**src/rtl/intc_pkg.sv**
```systemverilog
// Shared types and constants for the interrupt controller: FSM state encoding,
// the ID-width helper and the mask reset value.
package intc_pkg;

  typedef enum logic [1:0] {
    IDLE   = 2'd0,
    REQ    = 2'd1,
    ACTIVE = 2'd2
  } intc_state_e;

  // All sources enabled out of reset; the top slices off NUM_SRC bits.
  localparam logic [15:0] MASK_RST = 16'hFFFF;

  // A single source still needs a 1-bit ID port.
  function automatic int id_w(input int n);
    return (n > 1) ? $clog2(n) : 1;
  endfunction

endpackage

```
**src/rtl/intc_sync.sv**
```systemverilog
// One interrupt source: SYNC_STAGES-flop synchroniser followed by a registered
// rising-edge detector.
module intc_sync #(
  parameter int SYNC_STAGES = 2
) (
  input  logic clk_i,
  input  logic rst_ni,
  input  logic async_i,
  output logic edge_o
);

  logic [SYNC_STAGES-1:0] sync_q;
  logic                   prev_q;
  logic                   edge_q;
  // Fills with ones after reset; edges are ignored until the chain holds real
  // samples, so a line already high through reset is not seen as an event.
  logic [SYNC_STAGES:0]   vld_pipe;

  always_ff @(posedge clk_i or negedge rst_ni) begin
    if (!rst_ni) begin
      sync_q   <= '0;
      prev_q   <= 1'b0;
      edge_q   <= 1'b0;
      vld_pipe <= '0;
    end else begin
      sync_q   <= {sync_q[SYNC_STAGES-2:0], async_i};
      vld_pipe <= {vld_pipe[SYNC_STAGES-1:0], 1'b1};
      prev_q   <= sync_q[SYNC_STAGES-1];
      edge_q   <= sync_q[SYNC_STAGES-1] & ~prev_q & vld_pipe[SYNC_STAGES];
    end
  end

  assign edge_o = edge_q;

endmodule

```
**src/rtl/interrupt_controller.sv**
```systemverilog
// Pending/mask registers, single-winner arbiter and request/handler FSM.
// Define INTC_ROUND_ROBIN_EN for rotating priority; otherwise lowest index wins.
module interrupt_controller
  import intc_pkg::*;
#(
  parameter  int NUM_SRC     = 4,
  parameter  int SYNC_STAGES = 2,
  localparam int ID_W        = id_w(NUM_SRC)
) (
  input  logic               clk_i,
  input  logic               rst_ni,
  input  logic [NUM_SRC-1:0] irq_src_i,
  input  logic               mask_we_i,
  input  logic [NUM_SRC-1:0] mask_wdata_i,
  input  logic               int_taken_i,
  input  logic               int_return_i,
  output logic               interupt_o,
  output logic [ID_W-1:0]    irq_id_o,
  output logic [NUM_SRC-1:0] pending_o,
  output logic               busy_o
);

  logic [NUM_SRC-1:0] edge_w;
  logic [NUM_SRC-1:0] pending_q, pending_d;
  logic [NUM_SRC-1:0] mask_q, mask_d;
  logic [NUM_SRC-1:0] eligible, clr;
  logic [ID_W-1:0]    id_q, id_d, win_id;
  intc_state_e        state_q, state_d;
  int                 start;

  for (genvar g = 0; g < NUM_SRC; g++) begin : g_sync
    intc_sync #(.SYNC_STAGES(SYNC_STAGES)) u_sync (
      .clk_i  (clk_i),
      .rst_ni (rst_ni),
      .async_i(irq_src_i[g]),
      .edge_o (edge_w[g])
    );
  end

  assign eligible = pending_q & mask_q;

`ifdef INTC_ROUND_ROBIN_EN
  logic [ID_W-1:0] ptr_q, ptr_d;

  assign start = int'(ptr_q);

  always_comb begin
    ptr_d = ptr_q;
    if (state_q == REQ && int_taken_i)
      ptr_d = (id_q == ID_W'(NUM_SRC - 1)) ? '0 : id_q + 1'b1;
  end

  always_ff @(posedge clk_i or negedge rst_ni) begin
    if (!rst_ni) ptr_q <= '0;
    else         ptr_q <= ptr_d;
  end
`else
  assign start = 0;
`endif

  // Walk the sources from `start`, wrapping modulo NUM_SRC; first eligible wins.
  always_comb begin
    int  idx;
    logic found;
    idx    = 0;
    found  = 1'b0;
    win_id = '0;
    for (int i = 0; i < NUM_SRC; i++) begin
      idx = start + i;
      if (idx >= NUM_SRC) idx = idx - NUM_SRC;
      if (!found && (((eligible >> idx) & NUM_SRC'(1)) != '0)) begin
        win_id = ID_W'(idx);
        found  = 1'b1;
      end
    end
  end

  always_comb begin
    state_d = state_q;
    id_d    = id_q;
    clr     = '0;
    case (state_q)
      IDLE: if (|eligible) begin
        state_d = REQ;
        id_d    = win_id;
      end
      REQ: if (int_taken_i) begin
        state_d = ACTIVE;
        clr     = NUM_SRC'(1) << id_q;
      end
      ACTIVE: if (int_return_i) state_d = IDLE;
      default: state_d = IDLE;
    endcase
  end

  // A fresh edge on the source being cleared wins over the clear.
  assign pending_d = (pending_q & ~clr) | edge_w;
  assign mask_d    = mask_we_i ? mask_wdata_i : mask_q;

  always_ff @(posedge clk_i or negedge rst_ni) begin
    if (!rst_ni) begin
      state_q   <= IDLE;
      id_q      <= '0;
      pending_q <= '0;
      mask_q    <= MASK_RST[NUM_SRC-1:0];
    end else begin
      state_q   <= state_d;
      id_q      <= id_d;
      pending_q <= pending_d;
      mask_q    <= mask_d;
    end
  end

  assign interupt_o = (state_q == REQ);
  assign busy_o     = (state_q == ACTIVE);
  assign irq_id_o   = id_q;
  assign pending_o  = pending_q;

endmodule
```
**config.mk**
```make
export PLATFORM = ihp-sg13g2
export DESIGN_NAME = interrupt_controller
export DESIGN_NICKNAME = d
export VERILOG_FILES = /design/src/rtl/intc_pkg.sv /design/src/rtl/intc_sync.sv /design/src/rtl/interrupt_controller.sv
export SDC_FILE = /design/constraint.sdc
export NUM_CORES = 1
export LEC_CHECK = 0
export BUFFER_PORTS_ARGS = -buffer_cell sg13g2_buf_2
export CORE_UTILIZATION = 47
export DETAILED_ROUTE_END_ITERATION = 6
export GPL_ROUTABILITY_DRIVEN = 0
export PLACE_DENSITY = 0.75
export RECOVER_POWER = 50
export SLEW_MARGIN = 20
export SYNTH_ARGS = -nofsm -noshare
export SYNTH_HDL_FRONTEND = slang
export SYNTH_SLANG_ARGS = --single-unit
```
**constraint.sdc**
```tcl
create_clock -name clk_i -period 0.8 [get_ports clk_i]
set_input_delay 0.2 -clock clk_i [delete_from_list [all_inputs] [get_ports clk_i]]
set_output_delay 0.2 -clock clk_i [all_outputs]
set_load 0.02 [all_outputs]
```
## Word level (Yosys, flattened, before mapping)

Cells that the tools add are included.

| word-level totals | value |
|---|---|
| bits in registers | 40 |
| output and inout bits | 8 |
| input port bits | 13 |
| word-level logic and storage cells | 64 |

| operators by class | value |
|---|---|
| reductions and logical operators | 10 |
| equal/unequal tests | 5 |
| bitwise gates (word level) | 16 |
| shift-type cells | 1 |
| muxes and demuxes | 12 |

Operators by type and width:

| kind | count |
|---|---|
| 2-bit 2-to-1 mux | 5 |
| 1-bit AND | 8 |
| 4-bit AND | 2 |
| 4-bit 2-to-1 mux | 2 |
| 2-bit != test (second input constant) | 3 |
| 2-bit one-hot mux with 3 select lines | 1 |
| 1-bit 2-to-1 mux | 4 |
| 1-bit inverter | 4 |
| 4-bit inverter | 1 |
| 4-bit bitwise OR | 1 |
| 4-bit OR reduction | 1 |
| 1-bit by 2-bit left shift with 4-bit output (first input constant) | 1 |
| 1-bit logical AND | 3 |
| 1-bit zero test | 3 |
| 3-bit AND reduction | 1 |
| 2-bit by 1-bit equality test with 1-bit output (second input constant) | 1 |
| 2-bit equality test (second input constant) | 1 |
| 2-bit zero test | 1 |
| 2-bit AND reduction | 1 |

## Logic depth before layout (Yosys ltp)

Gate-level depths: netlist of run 1.

| depth | value |
|---|---|
| word-level depth | 11 |
| gate-level depth with buffers | 3 |
| depth with buffers taken out | 3 |

## Cells and area by module

From an unflattened synthesis of run 1, not the netlist that was laid out.

| unflattened totals | value |
|---|---|
| cell total of the unflattened synthesis | 91 |
| area total of the unflattened synthesis | 2,429.5 um^2 |

Modules (own cells, without submodules):

| module | cells each | sequential area each (um^2) | instances | area an instance (um^2) |
|---|---|---|---|---|
| intc_sync | 10 | 342.9 | 4 | 370.1 |
| interrupt_controller | 51 | 587.9 | 1 | 948.9 |

## Worst setup path before layout of run 1

No wires, ideal clock.

| path | value |
|---|---|
| path kind | register to register |
| start point | register state_q[1] |
| end point | register state_q[1] |
| stages on the path, launching flop included | 4 |
| required time | 673 ps |
| clock period less this slack | 708 ps |
| path buffers | 0 |
| arrival | 581 ps |
| setup slack | 92 ps |
| library setup time | 127 ps |
| cells stage by stage | dfrbpq_1 -> nor2b_1 -> nand2b_1 -> o21ai_1 |

| on the way | value |
|---|---|
| cells in the longest elaborated chain, start to end | 3 |
| elaborated cells on any way between the ends | 8 |
| classes of those cells | eq/ne (5); mux (1); reduce/logical (2) |

Ends and longest elaborated chain:

| item | line | RTL |
|---|---|---|
| from (decl) | interrupt_controller.sv:28 | `intc_state_e state_q, state_d;` |
| from (signal assigned) | interrupt_controller.sv:107 | `state_q <= state_d;` |
| 2-bit equality test * | n/a |  |
| via busy_o | interrupt_controller.sv:20 | `output logic busy_o` |
| 2-bit != test (no line) | n/a |  |
| 3-bit AND reduction (no line) | n/a |  |

Mark *: on every way through the listed nets, which the timed path passes. The rest lies on a longest branch.
A chain may end at the register's enable or synchronous reset.

## Final worst setup path of run 1

| path | value |
|---|---|
| start point | register state_q[1] |
| end point | output busy_o |

| on the way | value |
|---|---|
| cells in the longest elaborated chain, start to end | 1 |

Ends and longest elaborated chain:

| item | line | RTL |
|---|---|---|
| 2-bit equality test | interrupt_controller.sv:115 | `assign busy_o = (state_q == ACTIVE);` |
| to (decl) | interrupt_controller.sv:20 |  |

Every way passes these cells.

==> metrics.txt, run 1 <==
Die Span X 100 µm; Yosys top cell area share 0.762; synth top area cells dfrbpq_1, nor2_1, a21oi_1; Clk Latency, worst-skew pair 220 ps; Slew headroom 0.913; register area share after synthesis 0.762; failing checks negative setup slack; Post-Route WL 3.03 mm; status finished with violations; CP cell instances nor2b_2 > buf_8; number of synthesis warnings 1; Clock Tree Buf Depth 2; largest net degree at the start of global routing 9; simple-gate portion of the synthesized area 0.144; Avg WL per Cell 24.6 µm; Hold Buf Count CTS 0; maximum vdd ir drop 8260 µV; Final Hold Viols 0; CTS tree built; reg2reg end irq_id_o[0]; initial drt markers between 40 and 50; vias per inst 5.80; Critical R2R Launch state_q[1]; Detailed Place HPWL 2.11 mm; Compound-Gate Fraction of Synth Area 0.0746; top layer in use Metal4; fin util 0.607; Worst Setup SP state_q[1]; Metal3 Wirelength 1.29 mm; grt total ovfl 0; number of core rows 16; gr usage total 0.0474; highest clock rate 1170 MHz; Worst path max stage delay about 200 ps; pins over their fanout limit 0; port bufs 20; Metal2 Routed Length approximately 1.6 mm; cells after synthesis 84; tap cells 0; Initial Util 0.509; largest family of logic cells by synthesized area simple AND/OR/NAND/NOR gates; flop2flop setup slack 70 ps; CP bufs+invs 1; fin crit period between 800 and 900 ps; xor/xnor share of the synthesized area 0; commonest non-fill, non-tap cell in the layout buf_2; hold path cells 1; H-tree depth 3; vias in the first global route between 700 and 800; Least-Margin Pin Slew 219 ps; wire length on Metal4 134 µm; Worst Setup EP busy_o; nets@finish 137; CP top delay family flip-flops; Slew Limit Fails 0; cell accounting for the most synthesized area dfrbpq_1; die area 10000 µm²; IO Count 21; RSZ-0062 raised after global routing yes; critical path class reg -> out; Min-Delay Path Class in -> reg; WP data required roughly 600 ps; Leak Pwr approximately 110 nW; TritonCTS Buffers 9; layout cell share with drive strength beyond 1 0.358; CP startpoint kind flop; Post-Syn Nets slightly below 100; arrival time worst endpoint 650 ps; Tcrit/Tclk final 1.06; Setup Viol. Count Final 2; via count 713; Yosys reg bits 31; maximum fanout along the worst path 2; setup ws final -51.6 ps; n_diodes 0; clock root cell buf_2; Avg Inst Size Synth ~24 µm²; DIE HEIGHT ~100 µm; # DRC 0; clk slew on worst S/H paths 50 ps; Core Region 3920 µm²; Worst Clk Skew 4.60 ps; Crit path depth 2; max-cap violation count 0; final antenna-violating net count 0; endpoint class of the critical path primary output; Layout Area Growth over Synthesis 19.3%; area of the mapped netlist 1990 µm²; cells on worst reg2reg path 5; Power Dens Cells 1620 nW/µm²; router iterations before antenna repair 4; initial antenna violation count 0; slowest stage cell, crit path dfrbpq_2; mux share of post-synthesis cell area 0; setup_tns -101 ps; synth unique cells 16; commonest cells after routing, fill and taps aside buf_2, dfrbpq_1, nor2_1; CTS Sinks 31; global-route wire length before repair 4.79 mm
-- worst min-delay path by stage --
stage	start	end
detailed placement	g_sync[2].u_sync.sync_q[0]	g_sync[2].u_sync.sync_q[1]
floorplan	g_sync[0].u_sync.sync_q[0]	g_sync[0].u_sync.sync_q[1]
global route	irq_src_i[1]	g_sync[1].u_sync.sync_q[0]
CTS	irq_src_i[0]	g_sync[0].u_sync.sync_q[0]
global placement	g_sync[3].u_sync.sync_q[0]	g_sync[3].u_sync.sync_q[1]
finish	irq_src_i[0]	g_sync[0].u_sync.sync_q[0]
-- routing by layer --
metal,GRT usage,vias to the layer above
Metal1,-,383
Metal4,0.00846,0
Metal3,0.0705,19
Metal5,0,-
Metal2,0.117,311
-- worst reg2reg max path: cells and delay by family (launching register included) --
kind / cells / stage delay, ps
AO/OA/AOI/OAI: 1 / 70
AND/OR/NAND/NOR: 1 / 80
buffers and inverters: 3 / 270
flip-flops: 1 / 200
-- flip-flops by register name, indices dropped and copies added (netlist names) --
| name | cells |
|---|---|
| g_sync.u_sync.prev_q | 4 |
| g_sync.u_sync.vld_pipe | 3 |
| mask_q | 4 |
| state_q | 2 |
| g_sync.u_sync.edge_o | 4 |
| pending_o | 4 |
| irq_id_o | 2 |
| g_sync.u_sync.sync_q | 8 |
-- final cells by class --
| class | instances | area, µm² |
|---|---|---|
| timing repair buffer | 29 | 276 |
| clock inverter | 1 | 5.44 |
| inverter | 6 | 32.7 |
| multi-input combinational | 46 | 446 |
| fill | 199 | 1540 |
| clock buffer | 9 | 81.6 |
| sequential | 31 | 1530 |
| tie | 1 | 7.26 |
-- synth_stat cells --
| cell | n |
|---|---|
| dfrbpq_1 | 31 |
| and3_1 | 4 |
| tiehi | 1 |
| nor2_2 | 1 |
| nand2_2 | 1 |
| nor2b_1 | 3 |
| a221oi_1 | 1 |
| a22oi_1 | 2 |
| nor3_1 | 3 |
| nor2b_2 | 3 |
| o21ai_1 | 3 |
| nand2b_1 | 3 |
| inv_1 | 6 |
| nor2_1 | 13 |
| a21oi_1 | 8 |
| a21o_1 | 1 |
-- what timing repair did --
| item | in CTS | in global routing |
|---|---|---|
| hold endpoints to repair | 0 | 0 |
| gates resized for setup | 5 | 7 |
| cloned | 0 | 0 |
| setup buffers | 4 | 1 |
| pin swaps | 0 | 3 |
| endpoints found under the setup margin | 2 | 12 |
-- logic make-up after synthesis --
group / count (synthesis)
compound gates: 15
flops: 31
simple gates: 31
buf+inv: 6
other cells: 1
-- where the power goes --
part | switching, mW | internal, mW | total, mW
Sequential | 0.135 | 2.39 | 2.53
Clock | 0.310 | 0.223 | 0.533
Combinational | 0.411 | 0.379 | 0.790
-- stage by stage --
| stage | power (mW) | cells | worst slack [ps] | hold WS, ps | cell area [µm²] |
|---|---|---|---|---|---|
| finish | 3.85 | 123 | -51.6 | 65.0 | 2380 |
| global route | 4.03 | 123 | -130 | 18.9 | 2380 |
| CTS | 3.81 | 122 | -52.4 | 55.1 | 2380 |
| detailed placement | 3.18 | 108 | 42.9 | 187 | 2240 |
| global placement | 3.16 | 108 | 94.6 | 184 | 2240 |
| floorplan | 2.90 | 84 | 92.1 | 184 | 1990 |
No activity file was read; power rests on OpenSTA's default activity.
==> run 2, diff against run 1 <==
Settings changed: CORE_UTILIZATION 47 to 50, CTS_BUF_LIST from default to sg13g2_buf_16, PLACE_DENSITY 0.75 to 0.77, SYNTH_HIERARCHICAL from default to 1.
==> metrics.txt, run 2 <==
sequential cell area 1960 µm²; Hold WS 132 ps; WP data required ~830 ps; Post-Syn Nets 104; maximum vdd ir drop 8140 µV; highest clock rate 1260 MHz; number of synthesis warnings 7; Setup Viol. Count Final 0; Slew headroom 0.920; CTS tree built; Placed Cells between 100 and 150; DP Worst Slack roughly 7.6 ps; final antenna-violating net count 0; Leak Pwr roughly 130 nW; Clk Latency, worst-skew pair 160 ps; Core Region between 4000 and 5000 µm²; Slew Limit Fails 0; RSZ-0062 raised after global routing yes; Yosys reg bits 40; clock root cell buf_16; via count 767; Post-Route WL about 3.2 mm; pins over their fanout limit 0; nets@finish 146; endpoint class of the critical path flop; Detailed Place HPWL 2.30 mm; Yosys top cell area share 0.807; die area 11000 µm²; clk slew on worst S/H paths 20 ps; cells after synthesis 91; arrival time worst endpoint 830 ps; biggest regs g_sync.u_sync/vld_pipe: 12 flops, g_sync.u_sync/sync_q: 8 flops; Tcrit/Tclk final 0.993; vias in the first global route 788; Layout Area Growth over Synthesis 28.5%; maximum fanout along the worst path 4; synth top area cells dfrbpq_1, nand2b_1, nor2_1; fin crit period 794 ps; CTS Sinks 40; hold path cells 1; Power Total 6.09 mW; H-tree depth 3; largest net degree at the start of global routing 9; Initial Util 0.517; most frequent cell after synthesis dfrbpq_1; Die Span X around 100 µm; FILL cells 208; global-route wire length before repair 4.90 mm; Worst Clk Skew 1.27 ps; Least-Margin Pin Slew 201 ps; filler-free cell count of the finished design roughly 130; area of the mapped netlist 2430 µm²; gr usage total 0.0447; setup ws final about 6 ps; router iterations before antenna repair 4; Clock Tree Buf Depth 2; number of core rows 18; register area share after synthesis 0.807; port bufs 20; # DRC 0; cells on worst reg2reg path 5; commonest non-fill, non-tap cell in the layout dfrbpq_1; vias per inst 5.85; n_diodes 0; tap cells 0; IO Count 21; Avg Inst Size Synth 26.7 µm²; main flop type after synthesis dfrbpq_1; initial drt markers 64; Min-Delay Path Class in -> reg; cell accounting for the most synthesized area dfrbpq_1; synth unique cells 17; most frequent cells after synthesis dfrbpq_1, nor2_1, nand2b_1; multi-input logic area 415 µm²; max-cap violation count 0; Power Dens Cells ~2000 nW/µm²; Avg WL per Cell 24.3 µm; Final Hold Viols 0; CP startpoint kind flop; DIE HEIGHT 105 µm; status completed; TritonCTS Buffers 9; Reg with most FFs g_sync.u_sync/vld_pipe; initial antenna violation count 0; Hold Buf Count CTS 0; max FFs per register 12; layout cell share with drive strength beyond 1 0.298; critical path class reg -> reg; grt total ovfl 0; commonest cells after routing, fill and taps aside dfrbpq_1, buf_2, buf_16, buf_1, nor2_1
[run 2: stage by stage]
step           instance area, µm²  setup TNS (ps)  utilization
6_report                     3120               0        0.664
5_1_grt                      3120           -94.7        0.664
3_5_place_dp                 2720               0        0.578
3_3_place_gp                 2720               0        0.578
2_1_floorplan                2430               0            -
4_1_cts                      3140           -11.7        0.668
[run 2: cells by family (layout without fill, tap and decap cells)]
| kind of cell | count (synthesis) | after routing | share of synthesized area |
|---|---|---|---|
| buffers and inverters | 4 | 44 | 0.0119 |
| and+or+nand+nor | 31 | 31 | 0.118 |
| AOI/OAI and AO/OA | 12 | 12 | 0.0515 |
| other | 4 | 4 | 0.0119 |
| DFF | 40 | 40 | 0.807 |
[run 2: critical path, cell delays in order, from the launching register on]
cell and delay [ps]:
dfrbpq_2 200, nor2b_2 120, buf_2 90, nand3_1 80
o21ai_1 100, nand2b_1 70
[run 2: cell type report]
| cell class | instances | area share |
|---|---|---|
| Sequential cell | 40 | 0.629 |
| Timing Repair Buffer | 31 | 0.0884 |
| Tie cell | 4 | 0.00930 |
| Inverter | 4 | 0.00930 |
| Clock buffer | 9 | 0.131 |
| Multi-Input combinational cell | 43 | 0.133 |
[run 2: per-layer routing]
metal | vias up | routed length, µm | track usage
Metal5 | - | 0 | 0
Metal4 | 0 | 182 | 0.00271
Metal3 | 22 | 1370 | 0.0695
Metal2 | 332 | 1630 | 0.113
Metal1 | 413 | - | -
[run 2: worst paths after layout]
| kind | from | endpoint | slack, ps |
|---|---|---|---|
| min in group asynchronous | rst_ni | g_sync[2].u_sync/vld_pipe[0] | 270 |
| max in group asynchronous | rst_ni | state_q[0] | 100 |
| worst max-delay path | state_q[0] | pending_o[1] | 6 |
| worst min register to register | g_sync[1].u_sync/vld_pipe[1] | g_sync[1].u_sync/vld_pipe[2] | 190 |
| worst max register to register | state_q[0] | pending_o[1] | 6 |
| worst min-delay path | irq_src_i[2] | g_sync[2].u_sync/sync_q[0] | 130 |
[run 2: where the power goes]
group | internal [mW] | switching, mW | total, mW
clock network | 1.63 | 0.579 | 2.21
logic | 0.347 | 0.375 | 0.723
registers | 3.01 | 0.149 | 3.16
[run 2: timing repair]
| item | CTS | global route |
|---|---|---|
| setup buffers | 1 | 2 |
| setup endpoints to repair | 2 | 5 |
| pin swaps | 0 | 1 |
| gates resized for setup | 3 | 0 |
==> run 3, diff against run 2 <==
Settings changed: CORE_UTILIZATION 50 to 45, PLACE_DENSITY 0.77 to 0.7, SLEW_MARGIN 20 to default.
==> metrics.txt, run 3 (synthesis gave the netlist of run 2 again) <==
tap cells 0; cells on worst reg2reg path 5; final antenna-violating net count 0; Logic pwr share 0.131; wire length on Metal4 58 µm; pins over their fanout limit 0; CP startpoint kind flop; vias in the first global route 802; Worst Clk Skew 1.95 ps; initial drt markers 50; clock root cell buf_16; failing checks negative setup slack; grt total ovfl 0; Worst Setup EP irq_id_o[1]; die area 11800 µm²; maximum fanout along the worst path 5; Die Span X 108 µm; setup_tns -22.0 ps; setup ws final -16.0 ps; status finished with violations; commonest cells after routing, fill and taps aside dfrbpq_1, buf_2, buf_1; critical path class reg -> reg; internal power 5.07 mW; port bufs 20; switching share of power 0.179; Metal2 Routed Length between 1.5 and 2 mm; RSZ-0062 raised after global routing yes; router iterations before antenna repair 4; Slew headroom 0.925; endpoint class of the critical path flop; layout cell share with drive strength beyond 1 0.293; global-route wire length before repair 5.10 mm; Min-Delay Path Class in -> reg; Leak Pwr 157 nW; Least-Margin Pin Slew 189 ps; biggest regs g_sync.u_sync/vld_pipe: 12 flops, g_sync.u_sync/sync_q: 8 flops; nets@finish 148; Design Area, Final between 3000 and 4000 µm²; Detailed Place HPWL 2.17 mm; Critical R2R Launch state_q[0]; IO Count 21; flop2flop setup slack -20 ps; Clock Tree Buf Depth 2; number of core rows 19; gr usage total 0.0417; # DRC 0; clock share of power 0.360; CTS tree built; net switching power between 1 and 1.5 mW; Setup Viol. Count Final 2; Hold WS 131 ps; Clk Latency, worst-skew pair 160 ps; DP Area 2690 µm²; n_diodes 0; maximum vdd ir drop between 9000 and 10000 µV; Slew Limit Fails 0; Post-Route WL 3.05 mm; Final Hold Viols 0; arrival time worst endpoint 860 ps; via count ~750; reg2reg end irq_id_o[1]; clk slew on worst S/H paths 20 ps; Layout Area Growth over Synthesis 30.0%; DIE HEIGHT 108 µm; Tcrit/Tclk final 1.02; Core Region 5240 µm²; Worst Setup SP state_q[0]; CTS Sinks 40; H-tree depth 3; highest clock rate 1230 MHz; max FFs per register 12; commonest non-fill, non-tap cell in the layout dfrbpq_1; largest net degree at the start of global routing 9; Power Dens Cells 1960 nW/µm²; Metal3 Wirelength roughly 1.5 mm; Power Total approximately 6.2 mW; Reg with most FFs g_sync.u_sync/vld_pipe; Initial Util 0.464; TritonCTS Buffers 9; vias per inst 5.65; sequential share of power 0.510; fin crit period 816 ps; fin util 0.603; Avg WL per Cell 22.9 µm; max-cap violation count 0; WP data required 840 ps; initial antenna violation count 0
-- run 3: cell count changes in the layout (fill, tap and decap cells not counted), sizes merged --
cell	change
buf	+2
-- run 3: per-layer routing --
metal,GRT usage,part of all wire
Metal5,0,0
Metal4,0,0.019
Metal3,0.0692,0.48
Metal2,0.102,0.50
-- run 3: power by group through the flow --
stage	Combinational [mW]	Clock [mW]	Sequential, mW
floorplan	0.324	0	3.19
global placement	0.643	0	3.15
detailed placement	0.658	0	3.16
CTS	0.755	2.25	3.16
global route	0.881	2.32	3.17
finish	0.806	2.22	3.15
-- run 3: how the worst min path moves through the flow --
stage | startpoint | end | cells past startpoint
6_report | irq_src_i[1] | g_sync[1].u_sync/sync_q[0] | 1
5_1_grt | irq_src_i[1] | g_sync[1].u_sync/sync_q[0] | 1
4_1_cts | irq_src_i[1] | g_sync[1].u_sync/sync_q[0] | 1
3_5_place_dp | g_sync[2].u_sync/sync_q[0] | g_sync[2].u_sync/sync_q[1] | 0
3_3_place_gp | g_sync[3].u_sync/sync_q[0] | g_sync[3].u_sync/sync_q[1] | 0
2_1_floorplan | g_sync[0].u_sync/sync_q[0] | g_sync[0].u_sync/sync_q[1] | 0
-- run 3: area by class of cell --
cell class	instances	area (µm²)
sequential	40	1960
inverter	4	27.2
timing repair buffer	33	316
tie	4	29.0
multi-input combinational	43	415
clock buffer	9	408
fill	252	2080
-- run 3: worst max-delay path, stage by stage, from the launching register on --
cell and delay, ps:
dfrbpq_2 190, buf_1 70, nor2_1 160, o21ai_1 130, nand2b_1 60, and2_1 90
-- run 3: what timing repair did --
item | 4_1_cts | 5_1_grt
setup endpoints to repair | 2 | 6
gates resized for setup | 4 | 2
pin swaps | 2 | 2
setup buffers | 4 | 3
hold buffers | 0 | 0
-- run 3: metrics by stage --
step	setup slack [ps]	cells
5_1_grt	-67.1	133
4_1_cts	-12.3	130
2_1_floorplan	59.1	91
6_report	-16.0	133
3_5_place_dp	9.44	117
3_3_place_gp	31.8	117
